**src/rtl/gpu_control_sequencer_pkg.sv**
```systemverilog
// Shared VGA command definitions: opcodes, sequencer state encoding and defaults
// used by the GPU control sequencer and anything that talks to it.
package gpu_control_sequencer_pkg;

  localparam logic [7:0] OP_NOP        = 8'h00;
  localparam logic [7:0] OP_SOFT_RESET = 8'h01;
  localparam logic [7:0] OP_START_VGA  = 8'h02;
  localparam logic [7:0] OP_STOP_VGA   = 8'h03;
  localparam logic [7:0] OP_SET_MODE   = 8'h04;
  localparam logic [7:0] OP_CLEAR_FB   = 8'h05;

  localparam int DEFAULT_NUM_MODES  = 3;
  localparam int DEFAULT_SYNC_DELAY = 8;

  typedef enum logic [2:0] {
    ST_IDLE       = 3'd0,
    ST_SYNC_START = 3'd1,
    ST_SYNC_WAIT  = 3'd2,
    ST_RUNNING    = 3'd3,
    ST_WAIT_ARG   = 3'd4,
    ST_CLEAR      = 3'd5
  } seq_state_e;

  function automatic logic is_known_opcode(input logic [7:0] op);
    return (op <= OP_CLEAR_FB);
  endfunction

  function automatic logic state_is_busy(input seq_state_e st);
    return (st == ST_SYNC_START) || (st == ST_SYNC_WAIT) ||
           (st == ST_WAIT_ARG)   || (st == ST_CLEAR);
  endfunction

endpackage

```
**src/rtl/gpu_control_sequencer_startup_delay_counter.sv**
```systemverilog
// Counts the cycles between the FIFO resync pulse and VGA enable; done is
// asserted while the count sits at SYNC_DELAY-1 and the count then holds.
module startup_delay_counter #(
  parameter int  SYNC_DELAY = 8,
  localparam int CW         = $clog2(SYNC_DELAY + 1)
) (
  input  logic system_clock,
  input  logic reset_n,
  input  logic clear,
  input  logic enable,
  output logic done
);

  logic [CW-1:0] r_count;

  assign done = (r_count == CW'(SYNC_DELAY - 1));

  always_ff @(posedge system_clock) begin
    if (!reset_n) begin
      r_count <= '0;
    end else if (clear) begin
      r_count <= '0;
    end else if (enable && !done) begin
      r_count <= r_count + CW'(1);
    end
  end

endmodule

```
**src/rtl/gpu_control_sequencer.sv**
```systemverilog
// Decodes MCU command bytes and sequences VGA start/stop, FIFO resync,
// framebuffer clear and video-mode selection. All outputs are registered.
module gpu_control_sequencer
  import gpu_control_sequencer_pkg::*;
#(
  parameter int  SYNC_DELAY = DEFAULT_SYNC_DELAY,
  parameter int  NUM_MODES  = DEFAULT_NUM_MODES,
  localparam int MODE_WIDTH = $clog2(NUM_MODES)
) (
  input  logic                  system_clock,
  input  logic                  reset_n,
  input  logic                  command_valid,
  input  logic [7:0]            command_byte,
  input  logic                  clear_done,
  output logic                  vga_enable,
  output logic                  fifo_sync_start,
  output logic                  clear_start,
  output logic [MODE_WIDTH-1:0] mode,
  output logic                  busy,
  output logic                  command_dropped,
  output logic                  command_error,
  output logic [2:0]            state_debug
);

  seq_state_e            r_state;
  logic                  r_vga_enable;
  logic                  r_fifo_sync_start;
  logic                  r_clear_start;
  logic [MODE_WIDTH-1:0] r_mode;
  logic                  r_busy;
  logic                  r_command_dropped;
  logic                  r_command_error;
  logic                  r_ret_running;

  seq_state_e            w_next_state;
  logic                  w_next_vga;
  logic [MODE_WIDTH-1:0] w_next_mode;
  logic                  w_next_ret;
  logic                  w_sync_pulse;
  logic                  w_clear_pulse;
  logic                  w_dropped;
  logic                  w_error;
  logic                  w_cmd;
  logic                  w_known;
  logic                  w_cnt_clear;
  logic                  w_cnt_enable;
  logic                  w_cnt_done;

  startup_delay_counter #(
    .SYNC_DELAY (SYNC_DELAY)
  ) u_delay (
    .system_clock (system_clock),
    .reset_n      (reset_n),
    .clear        (w_cnt_clear),
    .enable       (w_cnt_enable),
    .done         (w_cnt_done)
  );

  assign w_cnt_clear  = (r_state == ST_SYNC_START);
  assign w_cnt_enable = (r_state == ST_SYNC_WAIT);

  // In WAIT_ARG every byte is an argument, so opcode decoding is suppressed there.
  assign w_cmd   = command_valid && (r_state != ST_WAIT_ARG);
  assign w_known = is_known_opcode(command_byte);

  always_comb begin
    w_next_state  = r_state;
    w_next_vga    = r_vga_enable;
    w_next_mode   = r_mode;
    w_next_ret    = r_ret_running;
    w_sync_pulse  = 1'b0;
    w_clear_pulse = 1'b0;
    w_dropped     = 1'b0;
    w_error       = 1'b0;

    case (r_state)
      ST_IDLE: begin
        if (w_cmd && w_known) begin
          case (command_byte)
            OP_START_VGA: begin
              w_next_state = ST_SYNC_START;
              w_sync_pulse = 1'b1;
            end
            OP_SET_MODE: w_next_state = ST_WAIT_ARG;
            OP_CLEAR_FB: begin
              w_next_state  = ST_CLEAR;
              w_clear_pulse = 1'b1;
              w_next_ret    = 1'b0;
            end
            default: ;
          endcase
        end
      end

      ST_SYNC_START, ST_SYNC_WAIT: begin
        if (r_state == ST_SYNC_START) begin
          w_next_state = ST_SYNC_WAIT;
        end else if (w_cnt_done) begin
          w_next_state = ST_RUNNING;
          w_next_vga   = 1'b1;
        end
        // A command in the same cycle as the delay expiring still wins for STOP.
        if (w_cmd && w_known) begin
          if (command_byte == OP_STOP_VGA) begin
            w_next_state = ST_IDLE;
            w_next_vga   = 1'b0;
          end else if (command_byte != OP_SOFT_RESET) begin
            w_dropped = 1'b1;
          end
        end
      end

      ST_RUNNING: begin
        if (w_cmd && w_known) begin
          case (command_byte)
            OP_STOP_VGA: begin
              w_next_state = ST_IDLE;
              w_next_vga   = 1'b0;
            end
            OP_CLEAR_FB: begin
              w_next_state  = ST_CLEAR;
              w_clear_pulse = 1'b1;
              w_next_ret    = 1'b1;
            end
            OP_SET_MODE: w_dropped = 1'b1;
            default: ;
          endcase
        end
      end

      ST_WAIT_ARG: begin
        if (command_valid) begin
          if ({24'd0, command_byte} < NUM_MODES) begin
            w_next_mode = command_byte[MODE_WIDTH-1:0];
          end else begin
            w_error = 1'b1;
          end
          w_next_state = ST_IDLE;
        end
      end

      ST_CLEAR: begin
        if (clear_done) begin
          w_next_state = r_ret_running ? ST_RUNNING : ST_IDLE;
        end
        if (w_cmd && w_known && (command_byte != OP_SOFT_RESET)) begin
          w_dropped = 1'b1;
        end
      end

      default: w_next_state = ST_IDLE;
    endcase

    if (w_cmd && !w_known) begin
      w_error = 1'b1;
    end

    // Soft reset overrides whatever the state-specific logic decided.
    if (w_cmd && (command_byte == OP_SOFT_RESET)) begin
      w_next_state  = ST_IDLE;
      w_next_vga    = 1'b0;
      w_next_mode   = '0;
      w_next_ret    = 1'b0;
      w_dropped     = 1'b0;
      w_sync_pulse  = 1'b0;
      w_clear_pulse = 1'b0;
    end
  end

  always_ff @(posedge system_clock) begin
    if (!reset_n) begin
      r_state           <= ST_IDLE;
      r_vga_enable      <= 1'b0;
      r_fifo_sync_start <= 1'b0;
      r_clear_start     <= 1'b0;
      r_mode            <= '0;
      r_busy            <= 1'b0;
      r_command_dropped <= 1'b0;
      r_command_error   <= 1'b0;
      r_ret_running     <= 1'b0;
    end else begin
      r_state           <= w_next_state;
      r_vga_enable      <= w_next_vga;
      r_fifo_sync_start <= w_sync_pulse;
      r_clear_start     <= w_clear_pulse;
      r_mode            <= w_next_mode;
      r_busy            <= state_is_busy(w_next_state);
      r_command_dropped <= w_dropped;
      r_command_error   <= w_error;
      r_ret_running     <= w_next_ret;
    end
  end

  assign vga_enable      = r_vga_enable;
  assign fifo_sync_start = r_fifo_sync_start;
  assign clear_start     = r_clear_start;
  assign mode            = r_mode;
  assign busy            = r_busy;
  assign command_dropped = r_command_dropped;
  assign command_error   = r_command_error;
  assign state_debug     = r_state;

endmodule

```
**config.mk**
```make
export PLATFORM = ihp-sg13g2
export DESIGN_NAME = gpu_control_sequencer
export DESIGN_NICKNAME = d
export VERILOG_FILES = /design/src/rtl/gpu_control_sequencer_pkg.sv /design/src/rtl/gpu_control_sequencer_startup_delay_counter.sv /design/src/rtl/gpu_control_sequencer.sv
export SDC_FILE = /design/constraint.sdc
export NUM_CORES = 1
export LEC_CHECK = 0
export BUFFER_PORTS_ARGS = -buffer_cell sg13g2_buf_1
export CAP_MARGIN = 40
export CORE_AREA = 18 18 81 84
export CTS_CLUSTER_DIAMETER = 60
export DETAILED_ROUTE_END_ITERATION = 12
export DIE_AREA = 0 0 99 102
export PLACE_DENSITY_LB_ADDON = 0.15
export SLEW_MARGIN = 20
export SYNTH_ARGS = -nofsm -noshare
export SYNTH_HDL_FRONTEND = slang
export SYNTH_SLANG_ARGS = --single-unit
```
**constraint.sdc**
```tcl
create_clock -name system_clock -period 0.95 [get_ports system_clock]
set_input_delay 0.0475 -clock system_clock [delete_from_list [all_inputs] [get_ports system_clock]]
set_output_delay 0.0475 -clock system_clock [all_outputs]
set_load 0.02 [all_outputs]
```
==> flow_summary.toml, run 1 <==
[cells_and_area]
drive_gt1_frac = 0.1146
final_nets = 204
final_cell_count_no_fill = 192
seq_area_um2 = 787.5
multi_input_area_um2 = 938.0
fillers = 237
final_area_um2 = 2391
n_antenna_cell = 0
syn_to_final_growth_pct = 34.22

[cts]
tritoncts = "done"
h-tree-depth = 2
cts_root_buffer = "buf_2"
clkTransAtPathRegs_ns = 0.05
cts_made_buffers = 5
clock_latency_ns = 0.19
cts_sinks = 16
clk_path_buf_depth = 2

[global_routing]
antenna_found_initial = 0
grt_pass1_wl_um = 6256
grt_pass1_vias = 1063
grt_max_degree = 9
grt.overflow.total = 0
track_usage = 0.05674

[worst_setup_path]
crit_chain = "nor2_2 > and4_1 > o21ai_1 > buf_1 > o21ai_1 > nor2b_1"
critPathSlowestCell = "dfrbpq_2"
path_common_cell = "o21ai_1"
critPathArrivalTime_ns = 1.03
critical-path-max-stage-delay_ns = 0.22
cp_max_fo = 7
cp_num_buf_inv = 1
path_delay_family = "simple AND/OR/NAND/NOR gates"
critical_path.endpoint_type = "flip-flop"
startpoint_type = "flip-flop"
cp.required_ns = 1.02
crit_type = "reg -> reg"

[logic_synthesis]
ys_seq_area_frac = 0.4399
yosys.area.top_type_share = 0.4399
yosys_most_used_dff = "dfrbpq_1"
syn-cell-area_um2 = 1782
synth.most_common_cell = "dfrbpq_1"
synth_cell_type_count = 31
synth_top_area_cell = "dfrbpq_1"
synth_seq_cells = 16
synth_commonest_cells = "dfrbpq_1, a21oi_1, nor2_1, nand2_1"
yosys-top-cells-area = "dfrbpq_1, a21oi_1, nor2_1"
synthCells = 118
ys_warn_count = 1
avgSynthCellArea_um2 = 15.10

[job]
drv_cap = 0

[placement]
io_buffers = 22
dp_hpwl_um = 2914
place_area_um2 = 2259
dpl.cell_count = 182
gp_congestion = 0.5304
pre_cts_ws_ns = -0.06139

[floorplanning]
core_um2 = 4010
start_util = 0.4443
die_h_um = 102
die-area_um2 = 10100
die_w_um = 99
taps = 0
row_count = 17
io-pin-count = 23

[timing]
drv_fanout = 0
rsz0062_at_grt = "yes"
setup_viol = 2
worst_hold_slack_ns = 0.1023
clock_skew_ns = 0.008846
final-max-slew-violation-count = 0
post-route-period-util = 1.010
fin_tns_setup_ns = -0.01849
tightest_slew_ns = 0.1682
period_minus_slack_ns = 0.9597
relSlewSlack = 0.9329
setup_ws_ns = -0.009733
clock.fmax_mhz = 1042
hold_violations = 0

[power_and_ir_drop]
p_leak_nw = 108.2
p_per_area_nw_per_um2 = 534.0
vdd.ir_drop.worst_uv = 3728

[route]
route.detailed.drc = 0
via_per_inst = 5.281
firstDrtPassIters = 4
drtIter0Drc = 115
ant_nets = 0
num_vias = 1014
drt_wl_total_um = 3654
wire_per_inst_um = 19.03

[run_status]
status = "finished with violations"
violations = "negative setup slack"

[min_path]
hold_path.class = "in -> reg"
cells by family after synthesis:
kind of cell	count (synthesis)	share of synthesized area
AND/OR/NAND/NOR	64	0.3442
AO/OA/AOI/OAI	26	0.1446
flip-flops	16	0.4399
buffers and inverters	10	0.05703
multiplexers	1	0.01018
other	1	0.004073
flip-flops by register name, summed over array words and instances, names as in the netlist:
register	cells
u_delay.r_count	4
fifo_sync_start	1
mode	2
state_debug	3
vga_enable	1
clear_start	1
r_ret_running	1
command_dropped	1
busy	1
command_error	1
where the power goes:
part | internal (mW) | switching (mW)
clock | 0.128 | 0.157
combinational | 0.0344 | 0.0475
sequential | 0.910 | 0.000531
metal layers:
metal	GRT usage	up-vias	share of wire	wire, um
Metal1	-	556	-	-
Metal4	0	0	0.019	71
Metal5	0	-	0	0
Metal2	0.1570	439	0.59	2153
Metal3	0.07804	19	0.39	1429
tightest hold or removal path: stages:
cell    delay, ns
buf_1        0.07
buf_1        0.08
inv_1        0.03
nor3_1       0.03
area by class of cell:
cell class,count,area share
multi-input cells,91,0.3923
flip-flops and latches,16,0.3293
repair buffers,56,0.1912
tie cells,16,0.04856
clock buffers,7,0.02504
inverters,6,0.01366
final timing paths:
path / from / slack (ns) / end / cells past startpoint
min reg2reg: vga_enable / 0.29 / vga_enable / 2
min: command_valid / 0.10 / command_error / 4
max: state_debug[1] / -0.01 / state_debug[0] / 6
max reg2reg: state_debug[1] / -0.01 / state_debug[0] / 6
stage by stage:
step | total power, mW | utilization
floorplan | 0.9687 | -
global placement | 0.9990 | 0.5633
detailed placement | 1.000 | 0.5633
CTS | 1.280 | 0.5824
global route | 1.328 | 0.5964
finish | 1.277 | 0.5964
repair_timing:
action / CTS / global route
setup endpoints to repair: 7 / 12
resized for setup: 3 / 3
setup buffers: 1 / 1
pin swaps: 1 / 3
hold buffers: 0 / 1
hold endpoints to repair: 0 / 1
cell usage in the layout (no fill, tap or decap), types with 6 or more instances in the layout:
cell type	netlist	routed
inv_1	6	6
and2_1	7	7
buf_2	0	6
tiehi	1	16
buf_1	1	53
o21ai_1	7	7
nor2_1	12	11
dfrbpq_1	16	14
a21oi_1	13	13
nand2_1	8	7
No activity file was read; power rests on OpenSTA's default activity.
==> inputs of run 2 (changes only) <==
--- a/config.mk
+++ b/config.mk
@@ -5,13 +5,14 @@
 export SDC_FILE = /design/constraint.sdc
 export NUM_CORES = 1
 export LEC_CHECK = 0
-export BUFFER_PORTS_ARGS = -buffer_cell sg13g2_buf_1
 export CAP_MARGIN = 40
-export CORE_AREA = 18 18 81 84
+export CORE_AREA = 25 25 88 91
 export CTS_CLUSTER_DIAMETER = 60
 export DETAILED_ROUTE_END_ITERATION = 12
-export DIE_AREA = 0 0 99 102
+export DIE_AREA = 0 0 113 116
+export DONT_BUFFER_PORTS = 1
 export PLACE_DENSITY_LB_ADDON = 0.15
+export SETUP_SLACK_MARGIN = 0.02
 export SLEW_MARGIN = 20
 export SYNTH_ARGS = -nofsm -noshare
 export SYNTH_HDL_FRONTEND = slang
==> run 2 against run 1 <==
- the flow still finishes with violations (negative setup slack)
- sequential share of layout area up 0.61 points
- clock power grew 5%
- largest power group unchanged
- sequential power about the same
- flip-flop and latch count unchanged
- global-route usage is 1.4 points lower
- fmax fell by 0.35%
- utilization down 0.95 points
- highest routed layer unchanged
- final cell count down 7.8%
- via count is 1.1% lower
- clock skew shrank 0.0052 ns
- count of clock-buffer cells in the layout up 1
- critical path depth down 1
==> flow_summary.toml, run 2 (synthesis results as in run 1) <==
[cts]
cts_root_buffer = "buf_2"
clkTransAtPathRegs_ns = 0.06
clock_latency_ns = 0.18
h-tree-depth = 2
tritoncts = "done"
cts_sinks = 16
cts_made_buffers = 5
clk_path_buf_depth = 2

[global_routing]
grt_pass1_wl_um = 5983
grt_max_degree = 12
grt.overflow.total = 0
antenna_found_initial = 0
grt_pass1_vias = 959
track_usage = 0.04258

[min_path]
hold_path.class = "in -> reg"
worstHoldPathCells = 3
min_from = "command_byte[2]"
holdPathEnd = "mode[1]"

[cells_and_area]
regMostFlops = "u_delay.r_count"
mostFrequentLayoutCell = "buf_1"
n_antenna_cell = 0
final_cell_mix = "buf_1, tiehi, dfrbpq_1"
final_cell_count_no_fill = 177
largest_reg_flops = 4
final_nets = 188
syn_to_final_growth_pct = 32.08
drive_gt1_frac = 0.1864

[worst_setup_path]
cp_num_buf_inv = 0
cp_max_fo = 7
crit_type = "reg -> reg"
r2r_start = "state_debug[1]"
critPathSlowestCell = "dfrbpq_2"
path_delay_family = "simple AND/OR/NAND/NOR gates"
r2r_cells = 5
crit_chain = "nor2_2 > nand2_1 > nor4_2 > nor2_1 > nor3_1"
cp.required_ns = 1.00
critical-path-max-stage-delay_ns = 0.22
critical_path.endpoint_type = "flip-flop"
critPathArrivalTime_ns = 1.01
critPathLaunch = "state_debug[1]"
r2r_slack_ns = -0.01
startpoint_type = "flip-flop"
reg2reg_to = "mode[0]"

[route]
num_vias = 1003
drt_wl_total_um = 4096
drtIter0Drc = 104
route.detailed.drc = 0
ant_nets = 0
via_per_inst = 5.667
wire_per_inst_um = 23.14
firstDrtPassIters = 4

[timing]
fin_tns_setup_ns = -0.01960
post-route-period-util = 1.014
clock.fmax_mhz = 1038
relSlewSlack = 0.9285
hold_violations = 0
rsz0062_at_grt = "yes"
drv_fanout = 0
setup_ws_ns = -0.01306
final-max-slew-violation-count = 0
tightest_slew_ns = 0.1793
clock_skew_ns = 0.003615
setup_viol = 2
period_minus_slack_ns = 0.9631

[floorplanning]
taps = 0
die_h_um = 116
die-area_um2 = 13110
core_um2 = 4010
row_count = 17
die_w_um = 113
io-pin-count = 23
start_util = 0.4443

[run_status]
status = "finished with violations"
violations = "negative setup slack"

[power_and_ir_drop]
p_per_area_nw_per_um2 = 540.0
vdd.ir_drop.worst_uv = 4526
p_leak_nw = 109.2

[job]
drv_cap = 0

[placement]
io_buffers = 0
gp_congestion = 0.5225
dp_hpwl_um = 3016
dpl.cell_count = 151
==> run 2: stage by stage <==
stage               setup WS, ns  cell area (um^2)  hold slack, ns    util  power (mW)
floorplan               -0.02276              1912          0.1351       -      0.9687
global placement       -0.006393              1998          0.1409  0.4982      0.9673
detailed placement      -0.01793              1998          0.1456  0.4982      0.9672
CTS                    -0.003314              2199        0.001359  0.5484       1.275
global route             -0.1233              2353         0.01479  0.5869       1.318
finish                  -0.01306              2353        0.008816  0.5869       1.271
==> run 2: layout make-up <==
class,instances,area [um^2]
clock buffer,8,67.13
fill,240,1657
inverter,6,32.66
multi-input combinational,91,987.0
sequential,16,789.3
tie,16,116.1
timing repair buffer,40,361.1
==> run 2: power breakdown <==
part	switching, mW	internal [mW]
registers	0.00236	0.909
logic	0.0310	0.0293
clock network	0.159	0.139
total	0.193	1.08
==> run 2: worst register-to-register path, delay by kind of cell (launching register included) <==
kind	cells	stage delay, ns
and+or+nand+nor	5	0.60
DFF	1	0.22
==> run 2: worst max path at each step <==
stage / to / depth (start not counted) / slack [ns]
5_1_grt: mode[0] / 5 / -0.12
4_1_cts: busy / 5 / -0.003
3_3_place_gp: state_debug[0] / 5 / -0.006
3_5_place_dp: state_debug[0] / 5 / -0.02
6_report: mode[0] / 5 / -0.01
2_1_floorplan: busy / 6 / -0.02
==> run 2: routing by layer <==
layer / wire length [um] / vias to the layer above / GRT usage
Metal5: 0 / - / 0
Metal4: 176 / 0 / 0
Metal3: 1563 / 33 / 0.06355
Metal2: 2355 / 444 / 0.1115
Metal1: - / 526 / -
==> run 2: timing repair <==
item                                    in CTS  in global routing
hold endpoints to repair                     4                  2
gates resized for setup                      8                 12
setup buffers                                5                  8
endpoints found under the setup margin      10                 14
pin swaps                                    1                  7
hold buffers                                 3                  2
==> inputs of run 3 (changes only) <==
--- a/config.mk
+++ b/config.mk
@@ -6,10 +6,10 @@
 export NUM_CORES = 1
 export LEC_CHECK = 0
 export CAP_MARGIN = 40
-export CORE_AREA = 25 25 88 91
+export CORE_AREA = 20 20 83 86
 export CTS_CLUSTER_DIAMETER = 60
 export DETAILED_ROUTE_END_ITERATION = 12
-export DIE_AREA = 0 0 113 116
+export DIE_AREA = 0 0 103 106
 export DONT_BUFFER_PORTS = 1
 export PLACE_DENSITY_LB_ADDON = 0.15
 export SETUP_SLACK_MARGIN = 0.02
==> run 3 against run 2 <==
- the run still ends with negative setup slack unresolved
- clock skew is 0.010 ns higher
- utilization rose by 5.8 points
- non-clock buffer count increased by 4
- highest routed layer unchanged
==> flow_summary.toml, run 3 (synthesis results as in run 1) <==
[run_status]
status = "finished with violations"
violations = "negative setup slack"

[cells_and_area]
final_util = 0.6452
final_area_um2 = 2435
regMostFlops = "u_delay.r_count"
largest_reg_flops = 4
final_cell_mix = "buf_1, tiehi, dfrbpq_1"
mostFrequentLayoutCell = "buf_1"
drive_gt1_frac = 0.2111
syn_to_final_growth_pct = 36.66
fillers = 210
final_nets = 192
n_antenna_cell = 0

[global_routing]
antenna_found_initial = 0
grt_pass1_wl_um = 5788
grt_max_degree = 12
grt_pass1_vias = 952
grt.overflow.total = 0
track_usage = 0.05000

[worst_setup_path]
r2r_cells = 6
r2r_slack_ns = -0.04
crit_type = "reg -> reg"
cp_max_fo = 7
critPathLaunch = "state_debug[0]"
critPathArrivalTime_ns = 1.03
r2r_start = "state_debug[0]"
reg2reg_to = "busy"
startpoint_type = "flip-flop"
critical_path.endpoint_type = "flip-flop"
cp.required_ns = 0.99

[job]
drv_cap = 0

[timing]
post-route-period-util = 1.037
relSlewSlack = 0.9138
tightest_slew_ns = 0.2160
hold_violations = 0
clock.fmax_mhz = 1015
final-max-slew-violation-count = 0
fin_tns_setup_ns = -0.07925
clock_skew_ns = 0.01359
rsz0062_at_grt = "yes"
setup_ws_ns = -0.03557
period_minus_slack_ns = 0.9856
drv_fanout = 0
setup_viol = 4

[route]
firstDrtPassIters = 4
drt_wl_total_um = 3812
num_vias = 1025
drt-metal2-wl_um = 1969
wl_metal3_um = 1720
drtIter0Drc = 82
wire_per_inst_um = 21.18
via_per_inst = 5.694
wl_metal4_um = 122
ant_nets = 0
route.detailed.drc = 0

[power_and_ir_drop]
p_leak_nw = 93.48
p_per_area_nw_per_um2 = 518.6
vdd.ir_drop.worst_uv = 2176
finalPower_mw = 1.263

[min_path]
worstHoldPathCells = 2
hold_path.class = "in -> reg"
min_from = "reset_n"
holdPathEnd = "command_error"

[floorplanning]
die-area_um2 = 10920
io-pin-count = 23
core_um2 = 3774
row_count = 16
taps = 0
die_h_um = 106
die_w_um = 103
start_util = 0.4721

[placement]
place_area_um2 = 2067
pre_cts_ws_ns = -0.03651
gp_congestion = 0.5350
dp_hpwl_um = 2839
io_buffers = 0

[cts]
h-tree-depth = 2
clkTransAtPathRegs_ns = 0.05
clock_latency_ns = 0.19
cts_root_buffer = "buf_2"
cts_made_buffers = 5
tritoncts = "done"
cts_sinks = 16
clk_path_buf_depth = 2
-- run 3: cell count changes in the layout (fill, tap and decap cells not counted), moves of 2 or more --
| cell | before | now |
|---|---|---|
| nor3_2 | 2 | 4 |
| nor3_1 | 4 | 2 |
| nor2_2 | 2 | 5 |
| buf_2 | 10 | 6 |
| buf_8 | 1 | 4 |
| nor2_1 | 11 | 8 |
| buf_1 | 32 | 37 |
-- run 3: per-stage QoR --
step                      instances  hold slack [ns]
after global placement          161           0.1413
after floorplan                 133           0.1351
after detailed placement        161           0.1424
after CTS                       175          0.01236
after global routing            180         0.003990
final                           180          0.01839
-- run 3: power breakdown --
group	internal, mW	switching [mW]
combinational	0.0342	0.0328
sequential	0.910	0.00231
clock	0.128	0.156
-- run 3: how the worst max path moves through the flow --
stage,slack (ns),end,depth (start not counted)
floorplan,-0.02,busy,6
global placement,-0.03,busy,6
detailed placement,-0.04,busy,6
CTS,-0.007,busy,5
global route,-0.11,busy,5
finish,-0.04,busy,6
-- run 3: worst max-delay path, cell delays in order, from the launching register on --
cell	delay, ns
dfrbpq_2	0.21
nor2_2	0.12
buf_1	0.11
a21oi_2	0.06
a21o_2	0.17
buf_8	0.10
a221oi_1	0.08
-- run 3: layout make-up --
type / instances / area [um^2] / share of cell area
Multi-Input combinational cell: 91 / 1014 / 0.4165
Sequential cell: 16 / 789.3 / 0.3241
Timing Repair Buffer: 44 / 422.8 / 0.1736
Tie cell: 16 / 116.1 / 0.04769
Clock buffer: 7 / 59.88 / 0.02459
Inverter: 6 / 32.66 / 0.01341
-- run 3: per-layer routing --
layer / up-vias / GRT usage / share of wire
Metal2: 456 / 0.1255 / 0.52
Metal3: 33 / 0.08097 / 0.45
Metal5: - / 0 / 0
Metal1: 536 / - / -
Metal4: 0 / 0 / 0.032
-- run 3: timing repair --
item / CTS / global route
setup buffers: 5 / 6
endpoints found under the setup margin: 7 / 13
endpoints found under the hold margin: 3 / 1
pin swaps: 1 / 12
gates resized for setup: 7 / 22
hold buffers: 3 / 1
